<file path="config.mk">
export PLATFORM = asap7
export DESIGN_NAME = my_alu
export DESIGN_NICKNAME = d
export VERILOG_FILES = /design/src/rtl/my_alu_pkg.sv /design/src/rtl/my_alu_core.sv /design/src/rtl/my_alu.sv
export SDC_FILE = /design/constraint.sdc
export NUM_CORES = 1
export LEC_CHECK = 0
export BUFFER_PORTS_ARGS = -buffer_cell BUFx4_ASAP7_75t_R
export CAP_MARGIN = 20
export CORE_MARGIN = 2
export CORE_UTILIZATION = 48
export CORNER = TC
export CTS_CLUSTER_SIZE = 24
export DETAILED_ROUTE_END_ITERATION = 10
export HOLD_SLACK_MARGIN = 3.0
export PLACE_DENSITY = 0.88
export SLEW_MARGIN = 20
export SYNTH_ARGS = -nofsm -noshare
export SYNTH_HDL_FRONTEND = slang
export SYNTH_SLANG_ARGS = --single-unit
</file>
<file path="constraint.sdc">
# times in ps, capacitances in fF
create_clock -name clk -period 230 [get_ports clk]
set_input_delay 46 -clock clk [delete_from_list [all_inputs] [get_ports clk]]
set_output_delay 46 -clock clk [all_outputs]
set_load 0.5 [all_outputs]
</file>
<file path="src/rtl/my_alu_pkg.sv">
// Shared opcode definitions for the my_alu datapath.
package my_alu_pkg;

  typedef enum logic [2:0] {
    OP_ADD = 3'b000,
    OP_SUB = 3'b001,
    OP_AND = 3'b010,
    OP_OR  = 3'b011,
    OP_XOR = 3'b100,
    OP_NOT = 3'b101,
    OP_SHL = 3'b110,
    OP_SHR = 3'b111
  } op_t;

endpackage

</file>
<file path="src/rtl/my_alu_core.sv">
// Combinational ALU datapath producing next result and carry/borrow/shift-out flag.
// Latency: 0 (pure logic). No backpressure. Shifter present only when MY_ALU_SHIFT_EN is defined.
module my_alu_core
  import my_alu_pkg::*;
#(
  parameter int WIDTH = 4
) (
  input  logic [WIDTH-1:0] a,
  input  logic [WIDTH-1:0] b,
  input  logic [2:0]       op,
  output logic [WIDTH-1:0] c_nxt,
  output logic             co_nxt
);

  logic [WIDTH:0] sum;
  logic [WIDTH:0] diff;

  // The extra MSB of the zero-extended difference is the borrow (set iff a < b).
  assign sum  = {1'b0, a} + {1'b0, b};
  assign diff = {1'b0, a} - {1'b0, b};

  always_comb begin
    c_nxt  = '0;
    co_nxt = 1'b0;
    case (op_t'(op))
      OP_ADD: begin
        c_nxt  = sum[WIDTH-1:0];
        co_nxt = sum[WIDTH];
      end
      OP_SUB: begin
        c_nxt  = diff[WIDTH-1:0];
        co_nxt = diff[WIDTH];
      end
      OP_AND: c_nxt = a & b;
      OP_OR:  c_nxt = a | b;
      OP_XOR: c_nxt = a ^ b;
      OP_NOT: c_nxt = ~a;
`ifdef MY_ALU_SHIFT_EN
      OP_SHL: begin
        c_nxt  = {a[WIDTH-2:0], 1'b0};
        co_nxt = a[WIDTH-1];
      end
      OP_SHR: begin
        c_nxt  = {1'b0, a[WIDTH-1:1]};
        co_nxt = a[0];
      end
`endif
      default: begin
        c_nxt  = '0;
        co_nxt = 1'b0;
      end
    endcase
  end

endmodule

</file>
<file path="src/rtl/my_alu.sv">
// Registered ALU: result and carry flag registered from my_alu_core (MY_ALU_SHIFT_EN enables SHL/SHR).
// Latency: 1 cycle, one op per cycle. No handshake/backpressure; async active-high reset clears outputs.
module my_alu
  import my_alu_pkg::*;
#(
  parameter int WIDTH = 4
) (
  input  logic             clk,
  input  logic             rst,
  input  logic [WIDTH-1:0] a,
  input  logic [WIDTH-1:0] b,
  input  logic [2:0]       op,
  output logic [WIDTH-1:0] c,
  output logic             co
);

  logic [WIDTH-1:0] c_nxt;
  logic             co_nxt;

  my_alu_core #(
    .WIDTH(WIDTH)
  ) u_core (
    .a     (a),
    .b     (b),
    .op    (op),
    .c_nxt (c_nxt),
    .co_nxt(co_nxt)
  );

  always_ff @(posedge clk or posedge rst) begin
    if (rst) begin
      c  <= '0;
      co <= 1'b0;
    end else begin
      c  <= c_nxt;
      co <= co_nxt;
    end
  end

endmodule

</file>
<file path="asap7_excerpts/config.mk">
# Excerpt of asap7/config.mk
# A value set with ?= is a default, which the design's own settings replace.
export DONT_USE_CELLS          = *x1p*_ASAP7* *xp*_ASAP7*
export DONT_USE_CELLS          += SDF* ICG*
export IO_PLACER_H             ?= M4
export IO_PLACER_V             ?= M5
export PLACE_DENSITY ?= 0.60
export MIN_ROUTING_LAYER       ?= M2
export MIN_CLK_ROUTING_LAYER   ?= M4
export MAX_ROUTING_LAYER       ?= M7
</file>
<file path="asap7_excerpts/tech.lef">
# Excerpt of asap7/lef/asap7_tech_1x_201209.lef
LAYER M2
  TYPE ROUTING ;
  DIRECTION HORIZONTAL ;
  WIDTH 0.018 ;
  PITCH 0.045 0.036 ;
END M2
LAYER M3
  TYPE ROUTING ;
  DIRECTION VERTICAL ;
  PITCH 0.036 ;
  WIDTH 0.018 ;
END M3
LAYER M4
  TYPE ROUTING ;
  DIRECTION HORIZONTAL ;
  PITCH 0.048 ;
  WIDTH 0.024 ;
END M4
LAYER M5
  TYPE ROUTING ;
  DIRECTION VERTICAL ;
  PITCH 0.048 ;
  WIDTH 0.024 ;
END M5
LAYER M6
  TYPE ROUTING ;
  DIRECTION HORIZONTAL ;
  PITCH 0.064 ;
  WIDTH 0.032 ;
END M6
LAYER M7
  TYPE ROUTING ;
  DIRECTION VERTICAL ;
  PITCH 0.064 ;
  WIDTH 0.032 ;
  TYPE ROUTING ;
  DIRECTION VERTICAL ;
END M7
# Excerpt of asap7/lef/asap7sc7p5t_28_R_1x_220121a.lef
SITE asap7sc7p5t
  CLASS CORE ;
  SIZE 0.054 BY 0.270 ;
END asap7sc7p5t
</file>
<file path="asap7_excerpts/setRC.tcl">
# Excerpt of asap7/setRC.tcl
# Resistance in kohm and capacitance in fF, per um of wire. Final timing uses extracted values instead.
set_layer_rc -layer M2 -resistance 4.62311E-02 -capacitance 1.84542E-01
set_layer_rc -layer M3 -resistance 3.63251E-02 -capacitance 1.53955E-01
set_layer_rc -layer M4 -resistance 2.03083E-02 -capacitance 1.89434E-01
set_layer_rc -layer M5 -resistance 1.93005E-02 -capacitance 1.71593E-01
set_layer_rc -layer M6 -resistance 1.18619E-02 -capacitance 1.76146E-01
set_layer_rc -layer M7 -resistance 1.25311E-02 -capacitance 1.47030E-01
set_wire_rc -signal -resistance 3.23151E-02 -capacitance 1.73323E-01
set_wire_rc -clock -resistance 5.13971E-02 -capacitance 1.44549E-01
</file>
<file path="asap7_excerpts/cells.lib">
/* Excerpt of the cell library that the flow read, with its values unchanged. Cells: for some kinds
   of gate, the type with the most total area after synthesis of the first run. Some cells of the
   worst setup path after synthesis of the first run are included. Some of that path's arcs have
   their delay table, with only the index points near the path's slews and loads. Where several
   tables fit an arc's edges, the slowest sets its delay; tables that set no delay on this path are
   left out. Units and nominal conditions, the same in each file, are given once. Other cells,
   attributes and tables are omitted. */
/* asap7/lib/NLDM/asap7sc7p5t_AO_RVT_TT_nldm_211120.lib.gz */
library (asap7sc7p5t_AO_RVT_TT_nldm_211120) {
  delay_model : table_lookup;
  capacitive_load_unit (1,ff);
  leakage_power_unit : "1pW";
  time_unit : "1ps";
  voltage_unit : "1V";
  input_threshold_pct_fall : 50;
  input_threshold_pct_rise : 50;
  nom_temperature : 25;
  nom_voltage : 0.7;
  output_threshold_pct_fall : 50;
  output_threshold_pct_rise : 50;
  slew_lower_threshold_pct_fall : 10;
  slew_lower_threshold_pct_rise : 10;
  slew_upper_threshold_pct_fall : 90;
  slew_upper_threshold_pct_rise : 90;
  operating_conditions (PVT_0P7V_25C) {
    process : 1;
    temperature : 25;
    voltage : 0.7;
  }
  cell (AO21x1_ASAP7_75t_R) {
    area : 0.08748;
    leakage_power () {
      value : 121.333;
    }
    pin (Y) {
      direction : output;
      function : "(A1 * A2) + (B)";
      max_capacitance : 46.08;
    }
    pin (A1) {
      direction : input;
      capacitance : 0.556025;
    }
    pin (A2) {
      direction : input;
      capacitance : 0.57002;
    }
    pin (B) {
      direction : input;
      capacitance : 0.570737;
    }
  }
}
/* asap7/lib/NLDM/asap7sc7p5t_INVBUF_RVT_TT_nldm_220122.lib.gz */
library (asap7sc7p5t_INVBUF_RVT_TT_nldm_211120) {
  lu_table_template (delay_template_7x7_x1) {
    variable_1 : input_net_transition;
    variable_2 : total_output_net_capacitance;
  }
  cell (BUFx4f_ASAP7_75t_R) {
    area : 0.11664;
    pin (Y) {
      direction : output;
      function : "A";
      max_capacitance : 184.32;
      timing () {
        related_pin : "A";
        timing_sense : positive_unate;
        timing_type : combinational;
        cell_fall (delay_template_7x7_x1) {
          index_1 ("5, 10");
          index_2 ("2.88, 5.76, 11.52");
          values ( \
            "17.5583, 20.5875, 25.786", \
            "19.3682, 22.2991, 27.5197" \
          );
        }
      }
    }
    pin (A) {
      direction : input;
      capacitance : 1.00419;
    }
  }
  cell (INVx1_ASAP7_75t_R) {
    area : 0.04374;
    pin (Y) {
      direction : output;
      function : "!A";
      max_capacitance : 46.08;
      timing () {
        related_pin : "A";
        timing_sense : negative_unate;
        timing_type : combinational;
        cell_rise (delay_template_7x7_x1) {
          index_1 ("10, 20");
          index_2 ("0.72, 1.44");
          values ( \
            "8.69936, 11.6159", \
            "11.5932, 15.2686" \
          );
        }
      }
    }
    pin (A) {
      direction : input;
      capacitance : 0.619928;
    }
  }
}
/* asap7/lib/NLDM/asap7sc7p5t_SEQ_RVT_TT_nldm_220123.lib */
library (asap7sc7p5t_SEQ_RVT_TT_nldm_220123) {
  cell (DFFASRHQNx1_ASAP7_75t_R) {
    area : 0.37908;
    leakage_power () {
      value : 288.555;
    }
    pin (QN) {
      direction : output;
      function : "IQN";
      max_capacitance : 46.08;
    }
    pin (CLK) {
      direction : input;
      capacitance : 0.462899;
    }
    pin (D) {
      direction : input;
      capacitance : 0.561679;
    }
    pin (RESETN) {
      direction : input;
      capacitance : 0.73979;
    }
    pin (SETN) {
      direction : input;
      capacitance : 1.07945;
    }
    ff (IQN,IQNN) {
      clear : "!SETN";
      clocked_on : "CLK";
      next_state : "!D";
      preset : "!RESETN";
    }
  }
}
/* asap7/lib/NLDM/asap7sc7p5t_SIMPLE_RVT_TT_nldm_211120.lib.gz */
library (asap7sc7p5t_SIMPLE_RVT_TT_nldm_211120) {
  lu_table_template (delay_template_7x7_x1) {
    variable_1 : input_net_transition;
    variable_2 : total_output_net_capacitance;
  }
  cell (FAx1_ASAP7_75t_R) {
    area : 0.20412;
    pin (CON) {
      direction : output;
      function : "(!A * !B) + (!A * !CI) + (!B * !CI)";
      max_capacitance : 46.08;
      timing () {
        related_pin : "CI";
        timing_sense : negative_unate;
        timing_type : combinational;
        when : "(!A * B)";
        cell_rise (delay_template_7x7_x1) {
          index_1 ("10, 20, 40");
          index_2 ("0.72, 1.44, 2.88");
          values ( \
            "20.0723, 25.8776, 37.3081", \
            "23.0903, 28.9828, 40.3977", \
            "29.4827, 35.5839, 47.0042" \
          );
        }
      }
    }
    pin (SN) {
      direction : output;
      function : "(A * B * !CI) + (A * !B * CI) + (!A * B * CI) + (!A * !B * !CI)";
      max_capacitance : 46.08;
    }
    pin (A) {
      direction : input;
      capacitance : 1.82696;
    }
    pin (B) {
      direction : input;
      capacitance : 1.99671;
    }
    pin (CI) {
      direction : input;
      capacitance : 1.49446;
    }
  }
  cell (OR4x1_ASAP7_75t_R) {
    area : 0.10206;
    pin (Y) {
      direction : output;
      function : "(A) + (B) + (C) + (D)";
      max_capacitance : 46.08;
      timing () {
        related_pin : "C";
        timing_sense : positive_unate;
        timing_type : combinational;
        cell_rise (delay_template_7x7_x1) {
          index_1 ("5, 10");
          index_2 ("0.72, 1.44, 2.88");
          values ( \
            "14.4746, 17.5798, 23.4558", \
            "16.2213, 19.3257, 25.2006" \
          );
        }
      }
    }
    pin (A) {
      direction : input;
      capacitance : 0.596175;
    }
    pin (B) {
      direction : input;
      capacitance : 0.551855;
    }
    pin (C) {
      direction : input;
      capacitance : 0.547777;
    }
    pin (D) {
      direction : input;
      capacitance : 0.567232;
    }
  }
  cell (XNOR2x2_ASAP7_75t_R) {
    area : 0.16038;
    leakage_power () {
      value : 236.537;
    }
    pin (Y) {
      direction : output;
      function : "(A * B) + (!A * !B)";
      max_capacitance : 92.16;
    }
    pin (A) {
      direction : input;
      capacitance : 0.972655;
    }
    pin (B) {
      direction : input;
      capacitance : 0.940348;
    }
  }
}
</file>
# [Word level (Yosys, flattened, before mapping)]
# Index checks and enable logic that the tools add are counted.
[totals] reg_bits=5 inputBits=13 out_inout_bits=5
[classes] addsub=2 eq_ne=5 mux=2 bitwise_logic=4 reduce_logical=1
[ops] op="4-bit one-hot mux with 6 select lines" count=1
[ops] op="3-bit by 2-bit == test with 1-bit output (second input constant)" count=2
[ops] op="3-bit == test (second input constant)" count=2
[ops] op="4-bit by 4-bit adder with 5-bit output" count=1
[ops] op="4-bit by 4-bit subtractor with 5-bit output" count=1
[ops] op="4-bit bitwise AND" count=1
[ops] op="4-bit inverter" count=1
[ops] op="4-bit OR" count=1
[ops] op="4-bit XOR" count=1
[ops] op="3-bit by 1-bit == test with 1-bit output (second input constant)" count=1
[ops] op="3-bit logical NOT" count=1
[ops] op="1-bit one-hot mux with 2 select lines" count=1

# [Longest topological paths before layout]
# Gate-level depths: netlist of the first run.
[logic_depth] ltp_word=2 mapped_depth=8 mapped_depth_nobuf=8

# [Hierarchy]
# Synthesis of the first run repeated with hierarchy kept, for this count alone.
[unflattened] cells_unflattened=81 area_unflattened_um2=9.696
[modules_own_cells] mod="my_alu_core" n_inst=1 cells_each=69 area_each_um2=7.319 seq_area_each_um2=0.000
[modules_own_cells] mod="my_alu" n_inst=1 cells_each=12 area_each_um2=2.377 seq_area_each_um2=1.895

# [Worst setup path after synthesis of the first run]
# OpenSTA, ideal clock, no wires.
[synth_path] path_kind="in2reg" start="in b[1]" end="reg c[3]" setup_time_ps=18.8 arrival_time_ps=237.5 required_ps=211.2 setup_slack_ps=-26.3 path_stages=8 path_cell_list="BUFx4f MAJx2 MAJx2 FAx1 OR3x1 INVx1 OR4x1 AO22x2"
[synth_via] elab_chain_cells=2 elab_cells_between_ends=3 cone_classes="add/sub: 2; mux: 1"
[synth_lines] item="from (decl)" line="my_alu.sv:11" source="input logic [WIDTH-1:0] b,"
[synth_lines] item="4-bit by 4-bit subtractor with 5-bit output / 4-bit by 4-bit adder with 5-bit output (equally long branches)" line="my_alu_core.sv:20, my_alu_core.sv:19"
[synth_lines] item="4-bit one-hot mux with 6 select lines (*)" line="my_alu_core.sv:25" source="case (op_t'(op))"
[synth_lines] item="net c_nxt[3]" line="my_alu.sv:17" source="logic [WIDTH-1:0] c_nxt;"
[synth_lines] item="to (signal assigned)" line="my_alu.sv:35" source="c <= c_nxt;"
[synth_lines] item="to (decl)" line="my_alu.sv:13" source="output logic [WIDTH-1:0] c,"
# The timed path passes the listed nets; every way through them passes the cells marked *.

# [Worst setup path after layout of the first run]
[layout_path] start="in b[0]" end="reg c[3]"
# The elaborated chain is that of the path after synthesis.

# [The excerpt's cells in the synthesized netlist of the first run]
[synth_cells_by_type] cell_type="DFFASRHQNx1" count=5 total_area_um2=1.895
[synth_cells_by_type] cell_type="AO21x1" count=10 total_area_um2=0.875
[synth_cells_by_type] cell_type="XNOR2x2" count=5 total_area_um2=0.802
[synth_cells_by_type] cell_type="FAx1" count=3 total_area_um2=0.612
[synth_cells_by_type] cell_type="INVx1" count=14 total_area_um2=0.612
[synth_cells_by_type] cell_type="BUFx4f" count=1 total_area_um2=0.117
[synth_cells_by_type] cell_type="OR4x1" count=1 total_area_um2=0.102
[synth_cells_by_type] cell_type="other types (21)" count=49 total_area_um2=5.016
[synth_cells_by_type] cell_type="all cells" count=88 total_area_um2=10.031

# [Cell delays on the worst setup path before layout of the first run]
# OpenSTA, ideal clock, no wires.
[synth_path_start] path_kind="in2reg" input_arrival_ps=46.0
[synth_path_arcs] cell_type="BUFx4f" arc="A to Y" edges="fall to fall" input_slew_ps=0.0 output_load_fF=5.05 arc_delay_ps=18.1
[synth_path_arcs] cell_type="MAJx2" arc="B to Y" edges="fall to fall" input_slew_ps=13.1 output_load_fF=0.96 arc_delay_ps=29.7
[synth_path_arcs] cell_type="MAJx2" arc="C to Y" edges="fall to fall" input_slew_ps=10.6 output_load_fF=1.49 arc_delay_ps=29.0
[synth_path_arcs] cell_type="FAx1" arc="CI to CON" edges="fall to rise" input_slew_ps=12.5 output_load_fF=0.96 arc_delay_ps=22.8
[synth_path_arcs] cell_type="FAx1" arc="CON to SN" edges="rise to fall" input_slew_ps=38.2 output_load_fF=0.55 arc_delay_ps=16.8
[synth_path_arcs] cell_type="OR3x1" arc="C to Y" edges="fall to fall" input_slew_ps=22.3 output_load_fF=0.62 arc_delay_ps=31.1
[synth_path_arcs] cell_type="INVx1" arc="A to Y" edges="fall to rise" input_slew_ps=11.3 output_load_fF=0.54 arc_delay_ps=8.3
[synth_path_arcs] cell_type="OR4x1" arc="C to Y" edges="rise to rise" input_slew_ps=8.7 output_load_fF=0.51 arc_delay_ps=14.9
[synth_path_arcs] cell_type="AO22x2" arc="A1 to Y" edges="rise to rise" input_slew_ps=8.4 output_load_fF=0.56 arc_delay_ps=20.7
[synth_capture] arrival_time_ps=237.5 required_ps=211.2 setup_slack_ps=-26.3

==> metrics.md, run 1 <==
| Metric | Value |
|---|---|
| Simple-gate share of the synthesized area | 20.5% |
| Die ar. | 73.5 um^2 |
| Distinct cells, synth | 28 |
| Tcrit/Tclk final | 101% |
| Required @ worst endpoint | 247 ps |
| Maxcap violations | 0 |
| Dominant cells by area after synthesis | DFFASRHQNx1 19%, AO21x1 8.7%, XNOR2x2 8.0%, AND2x2 7.0%, FAx1 6.1% |
| Clock transition at the registers of the reported paths | 12 ps |
| Crit end category | flop |
| RSZ-0062 raised after global routing | true |
| Worst rel slew slack | 82.4% |
| Initial DRC count | 68 |
| Max Slew Vio Count | 0 |
| Initial Util | 51.8% |
| NumNets Final | 133 |
| Clock Sinks | 5 |
| WP data arrival | 249 ps |
| Tot GR Track Use | 3.75% |
| Top cell type's share of synthesized area | 18.9% |
| Area share of fa/ha/maj cells after synthesis | 11.3% |
| Antenna cells | 0 |
| GRT M4 Usage | 1.67% |
| Post-synth top flop | DFFASRHQNx1 |
| First-pass GRT wire length | 365 um |
| Ys Warns | 1 |
| Post-synthesis sequential area ratio | 18.9% |
| Area share of xor/xnor cells in the synthesized design | 7.99% |
| Violated checks | negative setup slack |
| H-tree depth | 1 |
| Largest net degree at the start of global routing | 18 |
| Placed cell area | 13.1 um^2 |
| Grt total ovfl | 0 |
| # port buffers | 17 |
| Pleak | 10.1 nW |
| DR vias/cell | 5.64 |
| Die H | 8.57 um |
| Fmax | 4300 MHz |
| ANT nets after route | 0 |
| Synth-to-Final Area Change | 35.2% |
| Actual slew at the worst max-slew pin | 56.2 ps |
| Via Count | 835 |
| Share of cells above drive strength 1 | 49.1% |
| Post-synthesis compound-gate area fraction | 26.3% |
| DRC | 0 |
| Vias in the first global route | 842 |
| Drt wl/cell | 1.40 um |
| Final-report hold violation count | 0 |
| Final GP Congestion | 0.486 |
| Worst-path fanout max | 2 |
| Final min period | 233 ps |
| Leading area contributor after synthesis | DFFASRHQNx1 |
| Post-Synthesis Cell Area | 10.0 um^2 |
| WL final | 207 um |
| Mapped Cells | 88 |
| Worst hold slack | 24.3 ps |
| Main combinational cell family by area after synthesis | compound AO/OA/AOI/OAI gates |
| Peak VDD IR | 0.00259 V |
| Finished Cell Area | 13.6 um^2 |
| First-pass DRT Iterations | 3 |
| Syn Area/Cell | 0.114 um^2 |
| TritonCTS clock tree | built |
| Busiest layer in global routing | M2 |
| PnR worst setup slack | -2.53 ps |
| Startpoint types | input pin |
| Post-detail-place hpwl | 181 um |
| Synth cell count leaders | 14 x INVx1, 10 x AO21x1, 8 x AND2x2, 6 x NOR2x1 |
| FFs w/ async S/R, synth | 100% |
| CTS Root Cell | BUFx2 |
| Count leader, synth | INVx1 |
| Placeable Area | 19.4 um^2 |
| DIE WIDTH | 8.57 um |
| Ports | 18 |
| Final setup viols | 1 |
| M2 Usage GRT | 7.80% |
| PD cells | 8040 nW/um^2 |
| #FFs+latches synth | 5 |
| Crit path kind | input pin to flop |
| Rows | 16 |
| Maximum clock insertion buffer count | 2 |
| Status | complete, but fails checks |
| Global-route M3 utilization | 7.11% |
| CTS Buf Count | 3 |
| Hold crit path type | input pin to async pin |
worst max-delay path: stages:
cell     delay [ps]
BUFx12f          13
AND2x4           18
MAJx2            25
MAJx2            28
FAx1             42
OR3x1            31
INVx1             9
OR4x1            15
AO22x2           21
worst paths after layout:
check,end,cells past startpoint,from
setup / recovery,c[3]$_DFF_PP0_,9,b[0]
hold / removal,c[0]$_DFF_PP0_,2,rst
max in group asynchronous,c[3]$_DFF_PP0_,2,rst
min in group clk,c[2]$_DFF_PP0_,2,op[0]
flip-flops by register name, indices dropped and copies added (netlist names):
name and flops:
c 4, co 1
kinds of logic (layout without fill, tap and decap cells):
family,count (synthesis),after routing
buffers and inverters,23,47
AO/OA/AOI/OAI,24,24
adder cells (fa/ha/maj),7,7
AND/OR/NAND/NOR,23,23
other,1,5
flip-flops,5,5
XOR/XNOR,5,5
where the power goes:
group / internal [mW] / switching, mW
Sequential: 0.0235 / 0.000841
Combinational: 0.0333 / 0.0240
Clock: 0.0174 / 0.00992
Total: 0.0742 / 0.0348
layer usage:
layer  share of wire [%]  up-vias  wire length, um
M4                    10       11               21
M2                    34      434               71
M5                   3.9        0                8
M6                     0        0                0
M1                     -      337                -
M7                     0        -                0
M3                    51       53              106
cell usage in the layout, fill, tap and decap left out, drive strengths merged:
master     Yosys  routed
OA222          1       1
DFFASRHQN      5       5
AO21          10      10
MAJ            4       4
OA211          2       2
OR3            2       2
FA             3       3
BUF            6      30
AO22           1       1
XNOR2          5       5
AND3           4       4
OR4            1       1
AOI211         1       1
NOR2           6       6
INV           17      17
OA21           3       3
TIEHI          1       5
AOI21          1       1
AO221          1       1
AO32           2       2
OAI21          2       2
AND2           8       8
AND4           2       2
area by class of cell:
cell class | count | area, um^2
clock buffer | 4 | 0.292
fill | 116 | 5.80
inverter | 17 | 0.802
multi-input combinational | 59 | 6.69
sequential | 5 | 1.90
tap | 32 | 0.933
tie | 5 | 0.219
timing repair buffer | 26 | 2.73
through the flow:
stage | setup WS (ps) | std cells | util, % | total power [mW] | TNS, ps
floorplan | -19.6 | 92 | - | 0.0649 | -19.6
global placement | -47.7 | 144 | 67.5 | 0.0803 | -143
detailed placement | -51.0 | 144 | 67.5 | 0.0813 | -150
CTS | -8.45 | 148 | 70.0 | 0.110 | -8.45
global route | -5.37 | 148 | 70.0 | 0.115 | -5.37
finish | -2.53 | 148 | 70.0 | 0.109 | -2.53
repair_timing:
| action | CTS | global route |
|---|---|---|
| endpoints found under the setup margin | 2 | 1 |
| resized for setup | 5 | 0 |
| hold buffers | 0 | 0 |
| setup buffers | 0 | 0 |
| pin swaps | 7 | 5 |
(Power assumes the default switching activity.)
==> run 2: changes to the inputs <==
==> constraint.sdc (replaced) <==
# times in ps, capacitances in fF
create_clock -name clk -period 230 [get_ports clk]
set_input_delay 34.5 -clock clk [delete_from_list [all_inputs] [get_ports clk]]
set_output_delay 34.5 -clock clk [all_outputs]
set_load 0.5 [all_outputs]
==> run 2 against run 1 <==
  * The run now ends clean
  * Non-clock buffer count is 3 lower
  * Sequential share of layout area is 0.40 points higher
  * Final cell count is 2.0% lower
  * Critical endpoint unchanged
  * Sequential power hardly changed
  * Cell area is 2.8% lower
  * Clock power hardly changed
==> metrics.md, run 2 (synthesis gave the netlist of run 1 again) <==
| Metric | Value |
|---|---|
| Status | finished, final reports clean |
| Crit path kind | input pin to flop |
| First-pass DRT Iterations | 2 (-1) |
| Peak VDD IR | 0.00313 V (+21%) |
| Most frequent CP cell | MAJx2 |
| Vias in the first global route | 804 (-4.5%) |
| H-tree depth | 1 (unchanged) |
| Post-route insts no fill | 145 (-2.0%) |
| Maximum clock insertion buffer count | 2 (unchanged) |
| Regs by FF count | c (4), co (1) |
| CTS Buf Count | 3 (unchanged) |
| Initial DRC count | 43 (-37%) |
| CTS Root Cell | BUFx2 |
| Synth-to-Final Area Change | 31.4% |
| Final GP Congestion | 0.488 (+0.29%) |
| DIE WIDTH | 8.57 um (unchanged) |
| Hold crit path type | input pin to async pin |
| Largest net degree at the start of global routing | 18 (unchanged) |
| Buf/Inv on CP | 2 (unchanged) |
| Number of stages on the worst setup path | 9 (unchanged) |
| Placed Cells | 141 (-2.1%) |
| Tot GR Track Use | 3.49% (-0.26 points) |
| Multi-input gate area | 6.69 um^2 (unchanged) |
| First-pass GRT wire length | 347 um (-4.9%) |
| Sequential Area | 1.90 um^2 (unchanged) |
| Largest Register | c |
| Post-CTS Hold Fix Bufs | 0 (unchanged) |
| Via Count | 828 (-0.84%) |
| Initial Util | 51.8% (unchanged) |
| Share of cells above drive strength 1 | 47.8% (-1.4 points) |
| Die H | 8.57 um (unchanged) |
| PD cells | 8140 nW/um^2 (+1.3%) |
| Fillers | 107 (-7.8%) |
| Placeable Area | 19.4 um^2 (unchanged) |
| Pleak | 9.55 nW (-5.1%) |
| Crit end category | flop |
| Final min period | 225 ps (-7.22 ps) |
| CP delay by family, top | adder cells |
| Startpoint types | input pin |
| CP Cell Sequence | BUFx6f > AND2x4 > MAJx2 > MAJx2 > FAx1 > OR3x1 > INVx1 > OR4x1 > AO22x2 |
| Ports | 18 (unchanged) |
| Max reg flops | 4 (unchanged) |
| Max Slew Vio Count | 0 (unchanged) |
| Die ar. | 73.5 um^2 (unchanged) |
| DRC | 0 (unchanged) |
| # port buffers | 17 (unchanged) |
| Required @ worst endpoint | 247 ps (about the same) |
| RSZ-0062 raised after global routing | false |
| Fmax | 4440 MHz (+3.2%) |
| Clock Sinks | 5 (unchanged) |
| Rows | 16 (unchanged) |
| Largest stage delay, worst path | 42 ps (about the same) |
| Worst rel slew slack | 82.5% (about the same) |
| TritonCTS clock tree | built |
| Worst-path fanout max | 2 (unchanged) |
| Final setup viols | 0 (-1) |
| NumNets Final | 130 (-2.3%) |
| Maxcap violations | 0 (unchanged) |
| ANT nets after route | 0 (unchanged) |
| Grt total ovfl | 0 (unchanged) |
| Drt wl/cell | 1.38 um (-1.4%) |
| DR vias/cell | 5.71 (+1.2%) |
| Commonest non-fill, non-tap cells in the layout | 15 x BUFx4, 14 x INVx1, 10 x AO21x1 |
| CP max stage cell | FAx1 |
| Final-report hold violation count | 0 (unchanged) |
| Post-route setup TNS | 0 ps (+2.53 ps) |
| Post-detail-place hpwl | 179 um (-1.4%) |
| Clock transition at the registers of the reported paths | 11 ps (about the same) |
| WL final | 200 um (-3.4%) |
| Most common cell after layout, fill and taps aside | BUFx4 |
| WP data arrival | 242 ps (-7 ps) |
| Antenna cells | 0 (unchanged) |
| Tcrit/Tclk final | 98.0% (-3.1 points) |
| Actual slew at the worst max-slew pin | 56.1 ps (-0.142 ps) |
==> run 2: cell types whose count changed in the layout (fill, tap and decap cells not counted) <==
cell,previous run,this run
BUFx6f,1,2
BUFx3,9,6
BUFx12f,1,0
==> run 2: report_power, final <==
group          internal, mW  switching [mW]
logic                0.0318          0.0238
registers            0.0235        0.000834
clock network        0.0174         0.00997
==> run 2: timing repair <==
item | 4_1_cts | 5_1_grt
setup buffers | 0 | 0
resized for setup | 4 | 0
endpoints found under the setup margin | 1 | 1
pin swaps | 7 | 3
==> run 2: layout make-up <==
| class | count | share of cell area [%] |
|---|---|---|
| sequential | 5 | 14.4 |
| timing repair buffer | 23 | 17.8 |
| multi-input combinational | 59 | 50.8 |
| tap | 32 | 7.08 |
| tie | 5 | 1.66 |
| clock buffer | 4 | 2.21 |
| inverter | 17 | 6.08 |
==> run 2: layer usage <==
layer / GRT usage [%] / up-vias / wire length (um)
M5: 1.04 / 0 / 4
M6: 0 / 0 / 0
M4: 1.67 / 9 / 19
M2: 6.81 / 442 / 68
M1: - / 331 / -
M3: 7.32 / 46 / 107
M7: 0 / - / 0
==> run 2: final timing paths <==
check | start | end | slack [ps]
setup / recovery | b[0] | c[3]$_DFF_PP0_ | 5
hold / removal | rst | c[0]$_DFF_PP0_ | 13
max in group asynchronous | rst | c[3]$_DFF_PP0_ | 206
min in group clk | op[0] | c[2]$_DFF_PP0_ | 30
==> run 2: through the flow <==
step                power, mW  util (%)  setup slack, ps  area (um^2)  hold WS, ps
detailed placement     0.0802      66.1            -40.2         12.8         50.4
CTS                     0.108      68.1             1.13         13.2         12.8
global route            0.112      68.1            0.143         13.2         12.3
floorplan              0.0649         -            -8.13         10.4         24.0
global placement       0.0791      66.1            -37.4         12.8         50.1
finish                  0.107      68.1             4.69         13.2         12.7
==> run 3: changes to the inputs <==
--- a/config.mk
+++ b/config.mk
@@ -7,13 +7,15 @@
 export LEC_CHECK = 0
 export BUFFER_PORTS_ARGS = -buffer_cell BUFx4_ASAP7_75t_R
 export CAP_MARGIN = 20
+export CELL_PAD_IN_SITES_DETAIL_PLACEMENT = 0
+export CELL_PAD_IN_SITES_GLOBAL_PLACEMENT = 2
 export CORE_MARGIN = 2
-export CORE_UTILIZATION = 48
+export CORE_UTILIZATION = 25
 export CORNER = TC
 export CTS_CLUSTER_SIZE = 24
 export DETAILED_ROUTE_END_ITERATION = 10
 export HOLD_SLACK_MARGIN = 3.0
-export PLACE_DENSITY = 0.88
+export PLACE_DENSITY = 0.79
 export SLEW_MARGIN = 20
 export SYNTH_ARGS = -nofsm -noshare
 export SYNTH_HDL_FRONTEND = slang
==> run 3 against run 2 <==
  * Global-route usage is 1.0 points lower
  * Cell area is 2.9% higher
  * Die area is 45% higher
==> metrics.md, run 3 (synthesis gave the netlist of run 1 again) <==
| Metric | Value |
|---|---|
| CTS Root Cell | BUFx2 |
| Final GP Congestion | 0.470 (-3.5%) |
| Clock transition at the registers of the reported paths | 12 ps (about the same) |
| Via Count | 792 (-4.3%) |
| First-pass DRT Iterations | 3 (+1) |
| M4 WL | 17 um (-11%) |
| H-tree depth | 1 (unchanged) |
| Clock Sinks | 5 (unchanged) |
| Drt wl/cell | 1.35 um (-2.4%) |
| Startpoint types | input pin |
| Worst hold slack | 12.6 ps (-0.148 ps) |
| M2 WL | 82 um (+21%) |
| DRC | 0 (unchanged) |
| Worst-path fanout max | 3 (+1) |
| Fmax | 4470 MHz (+0.62%) |
| Tot GR Track Use | 2.49% (-1.0 points) |
| Placed cell area | 13.1 um^2 (+2.1%) |
| Antenna cells | 0 (unchanged) |
| Largest net degree at the start of global routing | 18 (unchanged) |
| CTS Buf Count | 3 (unchanged) |
| Tcrit/Tclk final | 97.4% (-0.60 points) |
| Final setup viols | 0 (unchanged) |
| TritonCTS clock tree | built |
| # port buffers | 17 (unchanged) |
| Final min period | 224 ps (-1.39 ps) |
| Rows | 22 (+6) |
| Die H | 10.3 um (+21%) |
| Maxcap violations | 0 (unchanged) |
| Postcts setup bufs | 0 (unchanged) |
| Die ar. | 107 um^2 (+45%) |
| Hold crit path type | input pin to async pin |
| WL final | 210 um (+5.0%) |
| Pwr Total | 107 uW (-0.19%) |
| ANT nets after route | 0 (unchanged) |
| Post-CTS Hold Fix Bufs | 0 (unchanged) |
| Max Slew Vio Count | 0 (unchanged) |
| NumNets Final | 129 (-0.77%) |
| Final Util | 36.4% (-32 points) |
| Finished Cell Area | 13.6 um^2 (+2.9%) |
| Post-route setup TNS | 0 ps (unchanged) |
| Max reg flops | 4 (unchanged) |
| Most common cell after layout, fill and taps aside | BUFx4 |
| Actual slew at the worst max-slew pin | 61.7 ps (+5.67 ps) |
| Initial DRC count | 29 (-33%) |
| Crit end category | flop |
| Status | finished, final reports clean |
| Peak VDD IR | 0.00155 V (-50%) |
| WP data arrival | 241 ps (-2 ps) |
| Regs by FF count | c (4), co (1) |
| Fillers | 187 (+75%) |
| RSZ-0062 raised after global routing | true |
| Vias in the first global route | 775 (-3.6%) |
| DR vias/cell | 5.08 (-11%) |
| First-pass GRT wire length | 355 um (+2.3%) |
| Commonest non-fill, non-tap cells in the layout | 15 x BUFx4, 14 x INVx1, 10 x AO21x1 |
| Placed Cells | 152 (+7.8%) |
| PD cells | 7900 nW/um^2 (-3.0%) |
| Placeable Area | 37.2 um^2 (+92%) |
| Required @ worst endpoint | 247 ps (about the same) |
| Dpl ws | -42.8 ps (-2.65 ps) |
| Worst rel slew slack | 80.7% (-1.8 points) |
| Post-detail-place hpwl | 182 um (+1.7%) |
| Largest Register | c |
| Ports | 18 (unchanged) |
| DIE WIDTH | 10.3 um (+21%) |
| Initial Util | 27.0% (-25 points) |
| Crit path kind | input pin to flop |
| Maximum clock insertion buffer count | 2 (unchanged) |
| Synth-to-Final Area Change | 35.2% |
| Grt total ovfl | 0 (unchanged) |
| Pleak | 9.64 nW (+1.0%) |
| WL M3 | 98 um (-8.4%) |
| Final-report hold violation count | 0 (unchanged) |
| PnR worst setup slack | 6.09 ps (+1.39 ps) |
| Post-route insts no fill | 156 (+7.6%) |
| Share of cells above drive strength 1 | 47.3% (-0.47 points) |
==> run 3: changes by cell type in the layout (fill, tap and decap cells not counted) <==
cell	delta
BUFx6f	-1
BUFx3	-1
BUFx12f	+1
==> run 3: repair_timing <==
action / in CTS / in global routing
gates resized for setup: 2 / 3
setup endpoints to repair: 1 / 1
pin swaps: 7 / 7
==> run 3: critical path: stages <==
cell and delay, ps:
BUFx12f 13, AND2x4 18, MAJx2 25, MAJx2 28
FAx1 42, OR3x1 31, INVx1 9, OR4x1 16
AO22x2 22
==> run 3: how the worst max path moves through the flow <==
stage	depth (start not counted)	slack, ps	end	start
2_1_floorplan	8	-8	c[3]$_DFF_PP0_	b[1]
5_1_grt	9	-0.2	c[3]$_DFF_PP0_	a[0]
3_5_place_dp	9	-43	c[3]$_DFF_PP0_	a[0]
3_3_place_gp	9	-38	c[3]$_DFF_PP0_	a[0]
4_1_cts	9	0.3	c[3]$_DFF_PP0_	a[0]
6_report	9	6	c[3]$_DFF_PP0_	a[0]
==> run 3: cell type report <==
type	count	area (um^2)	share of cell area, %
multi-input combinational	59	6.69	49.4
clock buffer	4	0.292	2.15
inverter	17	0.802	5.91
tie	5	0.219	1.61
timing repair buffer	22	2.38	17.5
sequential	5	1.90	14.0
tap	44	1.28	9.46
==> run 3: where the power goes <==
part | internal (mW) | switching [mW] | total, mW
clock | 0.0174 | 0.00990 | 0.0273
combinational | 0.0319 | 0.0237 | 0.0556
sequential | 0.0235 | 0.000748 | 0.0243
total | 0.0728 | 0.0343 | 0.107
==> run 3: per-layer routing <==
metal	vias up	share of wire, %	global-route usage, %
M3	38	47	4.41
M2	416	39	5.19
M6	0	0	0
M5	0	5.7	1.37
M1	329	-	-
M7	-	0	0
M4	9	8.1	1.23
